<file path="config.mk">
export PLATFORM = asap7
export DESIGN_NAME = popcount_sched
export DESIGN_NICKNAME = d
export VERILOG_FILES = /design/src/rtl/popcount_sched_pkg.sv /design/src/rtl/popcount_core.sv /design/src/rtl/popcount_sched_rr_arbiter.sv /design/src/rtl/popcount_sched.sv
export SDC_FILE = /design/constraint.sdc
export NUM_CORES = 1
export LEC_CHECK = 0
export BUFFER_PORTS_ARGS = -buffer_cell BUFx4_ASAP7_75t_R
export CAP_MARGIN = 15
export CORE_ASPECT_RATIO = 0.7
export CORE_MARGIN = 0.75
export CORE_UTILIZATION = 45
export CORNER = TC
export CTS_CLUSTER_SIZE = 12
export DETAILED_ROUTE_END_ITERATION = 7
export PLACE_DENSITY = 0.69
export SYNTH_ARGS = -nofsm -noshare
export SYNTH_HDL_FRONTEND = slang
export SYNTH_HIERARCHICAL = 1
export SYNTH_MINIMUM_KEEP_SIZE = 0
export SYNTH_SLANG_ARGS = --single-unit
</file>
<file path="constraint.sdc">
# times in ps, capacitances in fF
create_clock -name clk -period 2530 [get_ports clk]
set_input_delay 0 -clock clk [delete_from_list [all_inputs] [get_ports clk]]
set_output_delay 0 -clock clk [all_outputs]
set_load 1 [all_outputs]
</file>
<file path="src/rtl/popcount_sched_pkg.sv">
// Shared bitboard constants and the popcount-core latency used by popcount_sched.
// Also holds the word-count correction applied to the core's 6-bit result.
package popcount_sched_pkg;

  localparam int unsigned BB_W        = 64;
  localparam int unsigned PC_CORE_LAT = 5;
  localparam int unsigned PC_W        = 6;
  localparam logic [BB_W-1:0] BB_FULL = 64'hFFFF_FFFF_FFFF_FFFF;

  // The core wraps 64 to 0; a full board is flagged at issue and restored here.
  function automatic logic [6:0] word_count(input logic full, input logic [PC_W-1:0] core);
    return full ? 7'd64 : {1'b0, core};
  endfunction

endpackage

</file>
<file path="src/rtl/popcount_core.sv">
// Shared popcount core: fixed-latency pipeline, no valid, no reset, 6-bit wrapping count.
module popcount_core #(
  parameter int unsigned LAT = 5
) (
  input  logic        clk,
  input  logic [63:0] data_i,
  output logic [5:0]  count_o
);

  logic [5:0] cnt;
  logic [5:0] pipe_q [LAT];

  always_comb begin
    cnt = '0;
    for (int unsigned i = 0; i < 64; i++) cnt = cnt + 6'(data_i[i]);
  end

  always_ff @(posedge clk) begin
    pipe_q[0] <= cnt;
    for (int unsigned i = 1; i < LAT; i++) pipe_q[i] <= pipe_q[i-1];
  end

  assign count_o = pipe_q[LAT-1];

endmodule

</file>
<file path="src/rtl/popcount_sched_rr_arbiter.sv">
// Round-robin arbiter: one-hot grant searched from a pointer that moves past each winner.
module rr_arbiter #(
  parameter int unsigned N = 4
) (
  input  logic         clk,
  input  logic         rst_n,
  input  logic [N-1:0] req_i,
  output logic [N-1:0] grant_o
);

  localparam int unsigned PW = (N > 1) ? $clog2(N) : 1;

  logic [PW-1:0] ptr_q, ptr_d, idx;
  logic          found;

  always_comb begin
    grant_o = '0;
    ptr_d   = ptr_q;
    found   = 1'b0;
    idx     = '0;
    for (int unsigned k = 0; k < N; k++) begin
      idx = PW'((32'(ptr_q) + k) % N);
      if (!found && req_i[idx]) begin
        found        = 1'b1;
        grant_o[idx] = 1'b1;
        ptr_d        = PW'((32'(idx) + 1) % N);
      end
    end
  end

  always_ff @(posedge clk or negedge rst_n) begin
    if (!rst_n) ptr_q <= '0;
    else        ptr_q <= ptr_d;
  end

endmodule

</file>
<file path="src/rtl/popcount_sched.sv">
// Shares one popcount core among NREQ requesters; sums each job's words per requester
// and returns one saturating result per job on a shared response bus.
module popcount_sched
  import popcount_sched_pkg::*;
#(
  parameter int unsigned NREQ     = 4,
  parameter int unsigned CORE_LAT = PC_CORE_LAT,
  parameter int unsigned CW       = 11
) (
  input  logic                 clk,
  input  logic                 reset,
  input  logic [NREQ-1:0]      req_valid,
  input  logic [BB_W*NREQ-1:0] req_data,
  input  logic [NREQ-1:0]      req_last,
  output logic [NREQ-1:0]      req_ready,
  output logic [NREQ-1:0]      resp_valid,
  output logic [CW-1:0]        resp_count,
  output logic                 resp_sat,
  output logic                 busy
);

  localparam int unsigned TW = $clog2(NREQ);
  localparam int unsigned SW = CW + 1;

  logic [NREQ-1:0] grant;
  logic            fire, sel_last;
  logic [TW-1:0]   sel_tag;
  logic [BB_W-1:0] sel_data;

  rr_arbiter #(.N(NREQ)) u_arb (
    .clk    (clk),
    .rst_n  (reset),
    .req_i  (req_valid),
    .grant_o(grant)
  );

  assign req_ready = grant;
  assign fire      = |grant;

  always_comb begin
    sel_tag  = '0;
    sel_data = '0;
    sel_last = 1'b0;
    for (int unsigned i = 0; i < NREQ; i++) begin
      if (grant[i]) begin
        sel_tag  = TW'(i);
        sel_data = req_data[i*BB_W +: BB_W];
        sel_last = req_last[i];
      end
    end
  end

  logic            iss_v_q, iss_last_q, iss_full_q;
  logic [TW-1:0]   iss_tag_q;
  logic [BB_W-1:0] iss_data_q;

  always_ff @(posedge clk or negedge reset) begin
    if (!reset) begin
      iss_v_q    <= 1'b0;
      iss_tag_q  <= '0;
      iss_last_q <= 1'b0;
      iss_full_q <= 1'b0;
    end else begin
      iss_v_q <= fire;
      if (fire) begin
        iss_tag_q  <= sel_tag;
        iss_last_q <= sel_last;
        iss_full_q <= (sel_data == BB_FULL);
      end
    end
  end

  // Data path needs no reset: stale core output is masked by the shadow valids.
  always_ff @(posedge clk) begin
    if (fire) iss_data_q <= sel_data;
  end

  logic [PC_W-1:0] core_cnt;

  popcount_core #(.LAT(CORE_LAT)) u_core (
    .clk    (clk),
    .data_i (iss_data_q),
    .count_o(core_cnt)
  );

  logic [CORE_LAT-1:0] sh_v_q, sh_last_q, sh_full_q;
  logic [TW-1:0]       sh_tag_q [CORE_LAT];

  always_ff @(posedge clk or negedge reset) begin
    if (!reset) begin
      sh_v_q    <= '0;
      sh_last_q <= '0;
      sh_full_q <= '0;
      for (int unsigned i = 0; i < CORE_LAT; i++) sh_tag_q[i] <= '0;
    end else begin
      sh_v_q[0]    <= iss_v_q;
      sh_last_q[0] <= iss_last_q;
      sh_full_q[0] <= iss_full_q;
      sh_tag_q[0]  <= iss_tag_q;
      for (int unsigned i = 1; i < CORE_LAT; i++) begin
        sh_v_q[i]    <= sh_v_q[i-1];
        sh_last_q[i] <= sh_last_q[i-1];
        sh_full_q[i] <= sh_full_q[i-1];
        sh_tag_q[i]  <= sh_tag_q[i-1];
      end
    end
  end

  logic          al_v, al_last;
  logic [TW-1:0] al_tag;
  logic [6:0]    wc;
  logic [SW-1:0] sum;
  logic [CW-1:0] acc_new;
  logic          sat_new;

  logic [CW-1:0]   acc_q [NREQ];
  logic [NREQ-1:0] sat_q, open_q, resp_valid_q;
  logic [CW-1:0]   resp_count_q;
  logic            resp_sat_q;

  assign al_v    = sh_v_q[CORE_LAT-1];
  assign al_last = sh_last_q[CORE_LAT-1];
  assign al_tag  = sh_tag_q[CORE_LAT-1];

  always_comb begin
    wc      = word_count(sh_full_q[CORE_LAT-1], core_cnt);
    sum     = {1'b0, acc_q[al_tag]} + SW'(wc);
    acc_new = sum[CW] ? '1 : sum[CW-1:0];
    sat_new = sat_q[al_tag] | sum[CW];
  end

  always_ff @(posedge clk or negedge reset) begin
    if (!reset) begin
      for (int unsigned i = 0; i < NREQ; i++) acc_q[i] <= '0;
      sat_q        <= '0;
      open_q       <= '0;
      resp_valid_q <= '0;
      resp_count_q <= '0;
      resp_sat_q   <= 1'b0;
    end else begin
      resp_valid_q <= '0;
      if (al_v) begin
        if (al_last) begin
          resp_valid_q[al_tag] <= 1'b1;
          resp_count_q         <= acc_new;
          resp_sat_q           <= sat_new;
          acc_q[al_tag]        <= '0;
          sat_q[al_tag]        <= 1'b0;
          open_q[al_tag]       <= 1'b0;
        end else begin
          acc_q[al_tag]  <= acc_new;
          sat_q[al_tag]  <= sat_new;
          open_q[al_tag] <= 1'b1;
        end
      end
    end
  end

  assign resp_valid = resp_valid_q;
  assign resp_count = resp_count_q;
  assign resp_sat   = resp_sat_q;
  assign busy       = (|sh_v_q) | iss_v_q | (|open_q);

endmodule

</file>
======== Word-level counts from Yosys, hierarchy flattened ========
Memory sizes are Yosys's and may differ from the RTL's.
Cells that the tools add are included.
cells by class
  multiplexer cells ....................... 56
  bitwise operators ....................... 13
  eq/ne operators ......................... 1
  reduce and logical (&&, ||, !) cells .... 17
  $add $sub $neg .......................... 70
  order comparisons ....................... 12
operators by type and width
  operator              count
  $add 6x1->6           62
  $mux 64               4
  $eq 64x64->1 const B  1
  $and 44x44->44        1
  $bwmux 44             1
  $mux 11               4
  $mux 44               1
  $not 44->44           1
  $mux 4                8
  $bmux 11 s2           1
  $demux 11 s2          1
  $mux 1                18
  $or 4x4->4            4
  $lt 2x3->1 const B    5
  $add 11x7->12         1
  $mux 2                6
  $bmux 1 s2            5
  $demux 1 s2           5
  $ge 2x1->1 const B    5
  $logic_and 1x1->1     9
  $add 2x1->2 const B   4
  $and 4x4->4           2
  $reduce_or 4->1       2
  $mux 7                1
  other kinds (12)      17
word-level totals
  memories kept ........................... 1
  memory bits (writable) .................. 30
  flip-flop bits (word level) ............. 164
memory list
  name           words  bits a word  rd ports  clocked after Yosys merged registers in  write ports  line                 source
  u_core.pipe_q  5      6            5         0                                        5            popcount_core.sv:11  logic [5:0] pipe_q [LAT];

======== Longest topological paths before layout ========
Gate-level depths: netlist of the first run.
  depth in word-level cells ............... 63
  depth in mapped cells ................... 23
  gate-level depth less buffers ........... 23

======== Cells and area by module ========
Netlist of the first run, hierarchy kept.
by module, submodules not included
  module          area an instance (sq um)  cells each  sequential area each (sq um)  times used
  popcount_sched  135.740                   940         55.812                        1
  popcount_core   32.615                    277         8.748                         1
  rr_arbiter      3.747                     33          0.758                         1

======== Worst setup path before layout of the first run ========
Ideal clock, no wire load.
  path type ............................... register to register
  from .................................... register iss_data_q[1]
  to ...................................... memory u_core.pipe_q[0][4]
  stages on the path, launching flop included .. 22
  period minus slack after synthesis ...... 891.9 ps
  setup time .............................. 18.2 ps
  setup slack ............................. 1638.1 ps
  arrival time ............................ 873.7 ps
  cells stage by stage .................... DFFHQNx1 INVx1 FAx1 FAx1 INVx1 FAx1 INVx1 FAx1 INVx1 FAx1 INVx1 FAx1 INVx1 FAx1 FAx1 NOR2x1 FAx1 MAJx2 OR3x1 INVx1 AO221x1 XOR2x2
RTL lines
  what                    line                  source
  from (decl)             popcount_sched.sv:55  logic [BB_W-1:0] iss_data_q;
  from (signal assigned)  popcount_sched.sv:75  if (fire) iss_data_q <= sel_data;
  to (decl)               popcount_core.sv:11

==> results of run 1 <==
[logic make-up after synthesis]
family / after synthesis / share of synthesized area [%]
AND/OR/NAND/NOR: 192 / 11.0
adder cells (fa/ha/maj): 57 / 6.59
flip-flops: 194 / 38.0
XOR/XNOR: 26 / 2.42
AO/OA/AOI/OAI: 419 / 31.1
buffers and inverters: 360 / 10.9
other: 2 / 0.0508
[metrics by stage]
step | setup slack, ps | hold slack, ps | std cells | cell area (sq um) | util (%)
after floorplan | 1638 | -21.2 | 1348 | 176 | -
after global routing | 1525 | 0.0484 | 2075 | 238 | 62.9
after detailed placement | 1573 | 24.1 | 1683 | 203 | 53.8
final | 1570 | -0.168 | 2075 | 238 | 62.9
after global placement | 1593 | 23.3 | 1683 | 203 | 53.8
after CTS | 1568 | -3.65 | 2059 | 236 | 62.6
[worst max path at each step]
stage | start | endpoint | slack [ps] | cells after the start
4_1_cts | iss_data_q[0]$_DFFE_PP_ | u_core/pipe_q[0][4]$_DFF_P_ | 1568 | 21
2_1_floorplan | iss_data_q[1]$_DFFE_PP_ | u_core/pipe_q[0][4]$_DFF_P_ | 1638 | 21
6_report | iss_data_q[0]$_DFFE_PP_ | u_core/pipe_q[0][4]$_DFF_P_ | 1570 | 21
3_3_place_gp | iss_data_q[1]$_DFFE_PP_ | u_core/pipe_q[0][4]$_DFF_P_ | 1593 | 21
3_5_place_dp | iss_data_q[0]$_DFFE_PP_ | u_core/pipe_q[0][4]$_DFF_P_ | 1573 | 21
5_1_grt | iss_data_q[0]$_DFFE_PP_ | u_core/pipe_q[0][4]$_DFF_P_ | 1525 | 21
[critical path: stages (launching register included)]
cell and delay [ps]:
DFFHQNx1_ASAP7_75t_R 58, INVx1_ASAP7_75t_R 20, FAx1_ASAP7_75t_R 73, FAx1_ASAP7_75t_R 91
INVx1_ASAP7_75t_R 21, FAx1_ASAP7_75t_R 53, INVx1_ASAP7_75t_R 22, FAx1_ASAP7_75t_R 61
INVx1_ASAP7_75t_R 21, FAx1_ASAP7_75t_R 50, INVx1_ASAP7_75t_R 19, FAx1_ASAP7_75t_R 57
INVx1_ASAP7_75t_R 19, FAx1_ASAP7_75t_R 58, FAx1_ASAP7_75t_R 116, NOR2x1_ASAP7_75t_R 37
FAx1_ASAP7_75t_R 41, MAJx2_ASAP7_75t_R 34, OR3x1_ASAP7_75t_R 17, INVx1_ASAP7_75t_R 8
AO221x1_ASAP7_75t_R 31, XOR2x2_ASAP7_75t_R 34
[cells in the mapped netlist, types with 11 or more instances]
library cell / instances / area [sq um]
NAND2x1_ASAP7_75t_R: 48 / 4.20
OAI21x1_ASAP7_75t_R: 77 / 8.98
OR3x1_ASAP7_75t_R: 20 / 1.75
AND3x1_ASAP7_75t_R: 15 / 1.31
AO21x1_ASAP7_75t_R: 23 / 2.01
OA211x2_ASAP7_75t_R: 23 / 2.68
OR4x1_ASAP7_75t_R: 16 / 1.63
AOI22x1_ASAP7_75t_R: 132 / 19.2
INVx1_ASAP7_75t_R: 279 / 12.2
DFFASRHQNx1_ASAP7_75t_R: 100 / 37.9
BUFx2_ASAP7_75t_R: 70 / 5.10
OR5x1_ASAP7_75t_R: 11 / 1.28
OR2x2_ASAP7_75t_R: 12 / 1.05
XNOR2x2_ASAP7_75t_R: 19 / 3.05
NOR2x1_ASAP7_75t_R: 16 / 1.40
AND2x2_ASAP7_75t_R: 32 / 2.80
OAI22x1_ASAP7_75t_R: 29 / 4.23
OA21x2_ASAP7_75t_R: 90 / 9.19
AO221x1_ASAP7_75t_R: 11 / 1.60
DFFHQNx1_ASAP7_75t_R: 94 / 27.4
AOI21x1_ASAP7_75t_R: 11 / 1.28
FAx1_ASAP7_75t_R: 53 / 10.8
[cell type report]
class	instances	area [sq um]	area share (%)
multi-input cells	694	87.9	37.0
clock inverters	11	1.79	0.755
tie cells	100	4.37	1.84
repair buffers	654	56.1	23.6
flip-flops and latches	194	65.3	27.5
clock buffers	21	6.12	2.58
inverters	281	12.4	5.22
well taps	120	3.50	1.47
[routing by layer]
metal  vias to the layer above  GRT usage [%]  wire, um
M1                        5355              -         -
M6                           0              0         0
M2                        7835           31.2      1690
M3                        1121           23.0      2050
M5                           2           3.64       187
M4                         205           5.47       703
M7                           -              0         0
[flip-flops by register name (all words and copies together), names as in the netlist]
name	cells
al_tag	2
sh_tag_q	8
u_arb/ptr_q	2
iss_last_q	1
sat_q	4
iss_tag_q	2
u_core/pipe_q	30
open_q	4
resp_sat	1
resp_valid	4
iss_v_q	1
iss_full_q	1
sh_last_q	5
iss_data_q	64
acc_q	44
resp_count	11
sh_v_q	5
sh_full_q	5
[what timing repair did]
| action | 4_1_cts | 5_1_grt |
|---|---|---|
| endpoints found under the hold margin | 117 | 11 |
| setup buffers | 0 | 0 |
| resized for setup | 0 | 0 |
| hold buffers | 344 | 16 |
==> run metrics, run 1 <==
result of the run finished with violations; violations in the final reports hold timing; Final Skew 8.19 ps; Slew @ Worst Pin 237 ps; Global Route Usage Sum 12.8%; count of yosys warnings during synthesis 35; hold crit path type input port to asynchronous set/reset pin; fin crit period 960 ps; via count normalized by instance count 7.00; number of remaining DRC errors 0; Cell variety after synth 51; total clock buffers created by CTS 17; initial core utilization 45.5%; Die Width 24.9 um; final number of hold-violating endpoints 1; CTS Root Cell BUFx8_ASAP7_75t_R; share of synthesized area occupied by flip-flops and latches 38.0%; dpl hpwl 3380 um; RR Startpoint iss_data_q[0]$_DFFE_PP_; mean instance size in the synthesized netlist 0.138 sq um; remaining number of nets flagged by the antenna check after routing 0; Sink Count 194; most frequent cells in the layout BUFx2_ASAP7_75t_R, BUFx4_ASAP7_75t_R, INVx1_ASAP7_75t_R; Clock Latency Late Sink 81 ps; accumulated negative setup slack 0 ps; capturing element type of the critical path flop; die extent in y 17.9 um; required time at the endpoint of the critical path 2593 ps; Data arrival, critical path 1023 ps; count of port buffers added during placement 286; routed wire length 4630 um; maximum number of pins on one net before global-route repair 71; class of the most critical setup path flop to flop; Filler Cells Inserted 1,873; # IOs 287; crit start category flop; smallest hold slack -0.168 ps; via total after detailed routing 14,518; Max Fanout on Critical Path 5; share of layout cells above drive strength 1 46.3%; relative max-transition margin 26.0%; final period utilization 38.0%; clock tree from TritonCTS built; DIE AREA 444 sq um; Core Footprint 378 sq um; Register-to-Register Path Depth 21; most common library cell in the layout ignoring fill and taps BUFx2_ASAP7_75t_R; Max clock buf depth 2; H-Tree Level Count 4; capturing point of the worst reg2reg path u_core/pipe_q[0][4]$_DFF_P_; Max Freq 1.04 GHz; drt first pass iters 4; count of state elements after synthesis 194; row count 60; count of pins over their slew limit 0; cell area after synthesis 172 sq um; GR Overflow Total 0; number of inserted diodes 0; share of synthesized registers carrying an async set or reset 51.5%; setup slack, reg-to-reg 1570 ps; reported max-cap violation count 0; routed length per instance 2.23 um; Placer Congestion 0.590; net count reported at finish 2,261; global-route wire length before repair 7200 um; setup-violating endpoint count in the final report 0; Synth Instances 1,250; Area growth syn-to-layout 38.0%; number of global-route vias before repair 13,929; count of routing violations after the opening detailed-route iteration 407; clock transition at the register clock pins on the worst setup and hold paths after CTS 17 ps; dominant synthesized flop cell DFFASRHQNx1_ASAP7_75t_R; RSZ-0062 raised after global routing false
Power of run 1 is left out: the tool's default activity adds up to more than one toggle a clock period on the data nets, which glitch-free logic cannot reach.
==> run 2, diff against run 1 <==
PLACE_DENSITY = 0.72   (was 0.69)
clock period = 830 ps   (was 2530 ps; I/O delays follow)
==> run metrics, run 2 (synthesis results as in run 1) <==
Max Freq 1.16 GHz (+11%); Placer Congestion 0.591 (+0.14%); hold crit path type input port to flop; number of inserted diodes 0 (unchanged); setup slack, reg-to-reg -35 ps (-1605 ps); row count 60 (unchanged); max reg flops 64 (unchanged); required time at the endpoint of the critical path 896 ps (-1697 ps); depth of the worst hold-timing path 6; maximum number of pins on one net before global-route repair 123 (+73%); class of the most critical setup path flop to flop; number of remaining DRC errors 0 (unchanged); cell seen most often among critical-path stages FAx1_ASAP7_75t_R; GR Overflow Total 0 (unchanged); capturing element type of the critical path flop; initial core utilization 45.5% (unchanged); violations in the final reports hold timing, slew limit, setup timing; M3 Routed Length 2090 um (+2.1%); minimum setup slack after placement -82.6 ps (-1656 ps); routed length per instance 2.17 um (-2.7%); # IOs 287 (unchanged); capturing point of the worst reg2reg path u_core/pipe_q[0][5]$_DFF_P_; crit start category flop; Die Width 24.9 um (unchanged); final period utilization 104% (+66 points); Area growth syn-to-layout 41.7%; CP max stage cell FAx1_ASAP7_75t_R; CTS Root Cell BUFx8_ASAP7_75t_R; Data arrival, critical path 931 ps (-92 ps); via count normalized by instance count 6.93 (-0.90%); relative max-transition margin -18.8% (-45 points); remaining number of nets flagged by the antenna check after routing 0 (unchanged); total clock buffers created by CTS 17 (unchanged); count of port buffers added during placement 286 (unchanged); Worst Hold End iss_data_q[18]$_DFFE_PP_; DIE AREA 444 sq um (unchanged); count of pins over their slew limit 71 (+71); Max Fanout on Critical Path 4 (-1); via total after detailed routing 14,782 (+1.8%); Global Route Usage Sum 12.8% (about the same); setup-violating endpoint count in the final report 3 (+3); number of global-route vias before repair 14,309 (+2.7%); RSZ-0062 raised after global routing true; Sink Count 194 (unchanged); Register-to-Register Path Depth 20 (-4.8%); drt first pass iters 4 (unchanged); cell family with the largest share of critical-path delay adder cells; total routed wire length on the M2 layer 1640 um (-3.1%); placed insts 1,730 (+2.8%); PnR worst setup slack -34.8 ps (-1605 ps); routed wire length 4630 um (about the same); most common library cell in the layout ignoring fill and taps BUFx2_ASAP7_75t_R; RR Startpoint iss_data_q[47]$_DFFE_PP_; worst path bufs/invs 7 (unchanged); accumulated negative setup slack -58.9 ps (-58.9 ps); final cell count without fillers 2,132 (+2.7%); H-Tree Level Count 4 (unchanged); fin util 64.5% (+1.7 points); delay of the slowest critical-path stage 79 ps (-37 ps); Final Skew 9.38 ps (+1.19 ps); smallest hold slack -1.57 ps (-1.40 ps); register with the most flip-flops iss_data_q; result of the run finished with violations; share of layout cells above drive strength 1 48.0% (+1.7 points); net count reported at finish 2,318 (+2.5%); registers with the highest flip-flop counts iss_data_q: 64 flops, acc_q: 44 flops, u_core/pipe_q: 30 flops; clock tree from TritonCTS built; most frequent cells in the layout BUFx2_ASAP7_75t_R, BUFx4_ASAP7_75t_R, INVx1_ASAP7_75t_R; count of routing violations after the opening detailed-route iteration 404 (-0.74%); Clock Latency Late Sink 82 ps (about the same); sequence of cells on the critical path INVx1 -> INVx1 -> FAx1 -> FAx1 -> FAx1 -> INVx1 -> FAx1 -> INVx1 -> FAx1 -> INVx1 -> FAx1 -> INVx1 -> FAx1 -> FAx1 -> BUFx3 -> OR3x1 -> AO221x1 -> OA211x2 -> OA33x2 -> XOR2x2; fin crit period 865 ps (-95.5 ps); dpl hpwl 3320 um (-1.7%); Slew @ Worst Pin 380 ps (+143 ps); clock transition at the register clock pins on the worst setup and hold paths after CTS 17 ps (about the same); die extent in y 17.9 um (unchanged); Routed M4 length 711 um (+1.1%); Core Footprint 378 sq um (unchanged); global-route wire length before repair 7230 um (+0.43%); Max clock buf depth 2 (unchanged); hold wc startpoint req_data[82]; final number of hold-violating endpoints 6 (+5); reported max-cap violation count 0 (unchanged)
## run 2: cell types whose count changed in the layout (fill, tap and decap cells not counted), sizes merged
cell | before | now
CKINVDC | 3 | 5
BUF | 675 | 732
INV | 289 | 287
## run 2: worst register-to-register path: stages, from the launching register on
cell	delay [ps]
DFFHQNx1_ASAP7_75t_R	55
INVx1_ASAP7_75t_R	11
INVx1_ASAP7_75t_R	14
FAx1_ASAP7_75t_R	65
FAx1_ASAP7_75t_R	80
FAx1_ASAP7_75t_R	69
INVx1_ASAP7_75t_R	23
FAx1_ASAP7_75t_R	50
INVx1_ASAP7_75t_R	22
FAx1_ASAP7_75t_R	46
INVx1_ASAP7_75t_R	19
FAx1_ASAP7_75t_R	54
INVx1_ASAP7_75t_R	19
FAx1_ASAP7_75t_R	61
FAx1_ASAP7_75t_R	59
BUFx3_ASAP7_75t_R	29
OR3x1_ASAP7_75t_R	33
AO221x1_ASAP7_75t_R	34
OA211x2_ASAP7_75t_R	37
OA33x2_ASAP7_75t_R	38
XOR2x2_ASAP7_75t_R	34
## run 2: cell type report
cell class                 instances  area, sq um
sequential                       194         65.3
multi-input combinational        694         87.9
fill                            1784          134
timing repair buffer             711         61.5
tap                              120         3.50
clock buffer                      21         6.59
clock inverter                    11         2.20
tie                              100         4.37
inverter                         281         12.4
## run 2: per-layer routing
layer,track usage [%],vias up,part of all wire [%]
M1,-,5474,-
M2,30.2,7896,35
M3,23.5,1195,45
M4,5.74,205,15
M5,3.41,10,3.7
M6,0.489,2,0.30
M7,0,-,0
## run 2: worst max-delay path by stage
stage                             startpoint                     endpoint  slack [ps]  cells past startpoint
floorplan            iss_data_q[5]$_DFFE_PP_  u_core/pipe_q[0][4]$_DFF_P_         -56                     23
global placement     iss_data_q[5]$_DFFE_PP_  u_core/pipe_q[0][5]$_DFF_P_         -66                     21
detailed placement   iss_data_q[5]$_DFFE_PP_  u_core/pipe_q[0][5]$_DFF_P_         -83                     21
CTS                 iss_data_q[11]$_DFFE_PP_  u_core/pipe_q[0][5]$_DFF_P_         -25                     20
global route        iss_data_q[47]$_DFFE_PP_  u_core/pipe_q[0][5]$_DFF_P_         -76                     20
finish              iss_data_q[47]$_DFFE_PP_  u_core/pipe_q[0][5]$_DFF_P_         -35                     20
## run 2: what timing repair did
action | in CTS | in global routing
pin swaps | 16 | 8
setup buffers | 9 | 2
setup endpoints to repair | 5 | 4
hold endpoints to repair | 121 | 3
resized for setup | 1 | 2
hold buffers | 355 | 4
## run 2: stage by stage
| step | instance area [sq um] | hold slack [ps] |
|---|---|---|
| 3_3_place_gp | 208 | 29.0 |
| 2_1_floorplan | 176 | -21.2 |
| 3_5_place_dp | 208 | 28.8 |
| 6_report | 244 | -1.57 |
| 4_1_cts | 243 | -4.07 |
| 5_1_grt | 244 | 0.191 |
Power of run 2 is left out for the same reason.
==> run 3, diff against run 2 <==
ABC_AREA = 1   (was unset)
PLACE_DENSITY = 0.71   (was 0.72)
==> run metrics, run 3 <==
clock transition at the register clock pins on the worst setup and hold paths after CTS 15 ps (-2 ps); count of port buffers added during placement 286 (unchanged); delay of the slowest critical-path stage 75 ps (-5 ps); cell area after synthesis 179 sq um (+3.9%); class of the most critical setup path flop to flop; Cell variety after synth 40 (-22%); net count reported at finish 2,273 (-1.9%); placed insts 1,848 (+6.8%); relative max-transition margin 13.2% (+32 points); routed wire length 4560 um (-1.4%); count of yosys warnings during synthesis 35 (unchanged); count of routing violations after the opening detailed-route iteration 379 (-6.2%); most frequent cells in the layout INVx1_ASAP7_75t_R, BUFx4_ASAP7_75t_R, BUFx2_ASAP7_75t_R; worst path bufs/invs 7 (unchanged); reported max-cap violation count 0 (unchanged); smallest hold slack 0.0748 ps (+1.64 ps); drt first pass iters 5 (+1); maximum number of pins on one net before global-route repair 71 (-42%); share of synthesized area occupied by flip-flops and latches 36.5% (-1.4 points); setup-violating endpoint count in the final report 0 (-3); CP max stage cell FAx1_ASAP7_75t_R; H-Tree Level Count 4 (unchanged); cell types occupying the most area after synthesis DFFASRHQNx1_ASAP7_75t_R, DFFHQNx1_ASAP7_75t_R, INVx1_ASAP7_75t_R, AO21x1_ASAP7_75t_R, FAx1_ASAP7_75t_R; # IOs 287 (unchanged); count of pins over their slew limit 0 (-100%); fin crit period 795 ps (-70.0 ps); Final Skew 8.37 ps (-1.01 ps); final period utilization 95.8% (-8.4 points); Data arrival, critical path 859 ps (-72 ps); registers with the highest flip-flop counts iss_data_q: 64 flops, acc_q: 44 flops, u_core/pipe_q: 30 flops; required time at the endpoint of the critical path 894 ps (-2 ps); capturing point of the worst reg2reg path u_core/pipe_q[0][5]$_DFF_P_; remaining number of nets flagged by the antenna check after routing 0 (unchanged); final number of hold-violating endpoints 0 (-6); share of layout cells above drive strength 1 31.9% (-16 points); share of the synthesized area in the top cell type 21.2% (-0.82 points); register with the most flip-flops iss_data_q; most common library cell in the layout ignoring fill and taps INVx1_ASAP7_75t_R; Filler Cells Inserted 1,939 (+8.7%); total clock buffers created by CTS 17 (unchanged); row count 61 (+1.7%); routed length per instance 2.18 um (+0.65%); Max Freq 1.26 GHz (+8.8%); capturing element type of the critical path flop; via count normalized by instance count 6.98 (+0.71%); most common library cells after synthesis INVx1_ASAP7_75t_R, AO21x1_ASAP7_75t_R, NAND2x1_ASAP7_75t_R; Area growth syn-to-layout 30.6%; Die Width 25.3 um (+1.8%); crit start category flop; Max Fanout on Critical Path 2 (-2); RR Startpoint iss_data_q[29]$_DFFE_PP_; Synth Instances 1,408 (+13%); dominant synthesized flop cell DFFASRHQNx1_ASAP7_75t_R; hold wc startpoint req_data[66]; Clock Latency Late Sink 81 ps (about the same); die extent in y 18.2 um (+1.8%); sequence of cells on the critical path INVx1 -> INVx2 -> FAx1 -> INVx1 -> FAx1 -> FAx1 -> FAx1 -> INVx1 -> FAx1 -> INVx1 -> FAx1 -> INVx1 -> FAx1 -> FAx1 -> BUFx3 -> NOR2x2 -> AO21x1 -> AOI21x1 -> OAI21x1 -> OAI21x1 -> XOR2x2; leading area contributor after synthesis DFFASRHQNx1_ASAP7_75t_R; depth of the worst hold-timing path 4 (-2); Slew @ Worst Pin 278 ps (-102 ps); number of remaining DRC errors 0 (unchanged); cell seen most often among critical-path stages FAx1_ASAP7_75t_R; fin util 59.5% (-5.0 points); cell family with the largest share of critical-path delay adder cells; most instantiated library cell after synthesis INVx1_ASAP7_75t_R; Max clock buf depth 2 (unchanged); global-route wire length before repair 6990 um (-3.3%); Sink Count 194 (unchanged); final cell count without fillers 2,089 (-2.0%); dpl hpwl 3430 um (+3.3%); Core Footprint 392 sq um (+3.8%); GR Overflow Total 0 (unchanged); via total after detailed routing 14,586 (-1.3%); Worst Hold End iss_data_q[2]$_DFFE_PP_; Global Route Usage Sum 12.1% (-0.71 points); DIE AREA 460 sq um (+3.6%); number of inserted diodes 0 (unchanged); Register-to-Register Path Depth 21 (+5.0%); setup slack, reg-to-reg 35 ps (+70 ps); initial core utilization 45.6% (+0.046 points); result of the run completed; share of synthesized registers carrying an async set or reset 51.5% (unchanged); RSZ-0062 raised after global routing true; CTS Root Cell BUFx8_ASAP7_75t_R; number of global-route vias before repair 13,671 (-4.5%); Placer Congestion 0.595 (+0.71%); hold crit path type input port to flop; mean instance size in the synthesized netlist 0.127 sq um (-7.8%); max reg flops 64 (unchanged); clock tree from TritonCTS built; count of state elements after synthesis 194 (unchanged)
run 3: worst register-to-register path: stages, from the launching register on:
cell	delay (ps)
DFFHQNx1_ASAP7_75t_R	49
INVx1_ASAP7_75t_R	17
INVx2_ASAP7_75t_R	11
FAx1_ASAP7_75t_R	52
INVx1_ASAP7_75t_R	17
FAx1_ASAP7_75t_R	70
FAx1_ASAP7_75t_R	75
FAx1_ASAP7_75t_R	67
INVx1_ASAP7_75t_R	22
FAx1_ASAP7_75t_R	49
INVx1_ASAP7_75t_R	20
FAx1_ASAP7_75t_R	56
INVx1_ASAP7_75t_R	18
FAx1_ASAP7_75t_R	58
FAx1_ASAP7_75t_R	60
BUFx3_ASAP7_75t_R	28
NOR2x2_ASAP7_75t_R	14
AO21x1_ASAP7_75t_R	20
AOI21x1_ASAP7_75t_R	14
OAI21x1_ASAP7_75t_R	17
OAI21x1_ASAP7_75t_R	12
XOR2x2_ASAP7_75t_R	34
run 3: worst max-delay path by stage:
stage | start | endpoint | cells after the start
floorplan | iss_data_q[43]$_DFFE_PP_ | u_core/pipe_q[0][5]$_DFF_P_ | 20
global placement | iss_data_q[43]$_DFFE_PP_ | u_core/pipe_q[0][5]$_DFF_P_ | 20
detailed placement | iss_data_q[43]$_DFFE_PP_ | u_core/pipe_q[0][5]$_DFF_P_ | 20
CTS | iss_data_q[35]$_DFFE_PP_ | u_core/pipe_q[0][5]$_DFF_P_ | 19
global route | iss_data_q[43]$_DFFE_PP_ | u_core/pipe_q[0][5]$_DFF_P_ | 21
finish | iss_data_q[29]$_DFFE_PP_ | u_core/pipe_q[0][5]$_DFF_P_ | 21
run 3: routing by layer:
layer	wire [um]	up-vias	track usage, %
M1	-	5401	-
M2	1640	7808	29.4
M3	2020	1134	21.8
M4	654	243	4.78
M5	245	0	3.74
M6	0	0	0
M7	0	-	0
run 3: cells by family after synthesis:
logic type | synth area share [%]
compound gates | 26.8
buf+inv | 12.1
simple gates | 16.2
flops | 36.5
fa+ha+maj | 6.05
xor+xnor | 2.27
other cells | 0.0489
run 3: final cells by class:
cell class | count | area (sq um) | area share (%)
Multi-Input combinational cell | 804 | 91.8 | 39.3
Clock inverter | 11 | 1.53 | 0.656
Timing Repair Buffer | 506 | 45.7 | 19.6
Inverter | 331 | 14.8 | 6.34
Clock buffer | 21 | 6.42 | 2.75
Tie cell | 100 | 4.37 | 1.87
Sequential cell | 194 | 65.3 | 28.0
Tap cell | 122 | 3.56 | 1.52
run 3: stage by stage:
step,instance area (sq um),setup TNS [ps],setup slack (ps)
after global routing,234,-32.3,-16.4
after global placement,210,0,17.4
after CTS,233,0,1.18
after floorplan,183,0,57.3
after detailed placement,210,0,0.727
final,234,0,35.3
run 3: what timing repair did:
item | CTS | global route
pin swaps | 6 | 15
endpoints found under the hold margin | 95 | 0
setup endpoints to repair | 3 | 4
hold buffers | 201 | 0
gates cloned | 0 | 0
resized for setup | 0 | 6
setup buffers | 3 | 5
Power of run 3 is left out for the same reason.
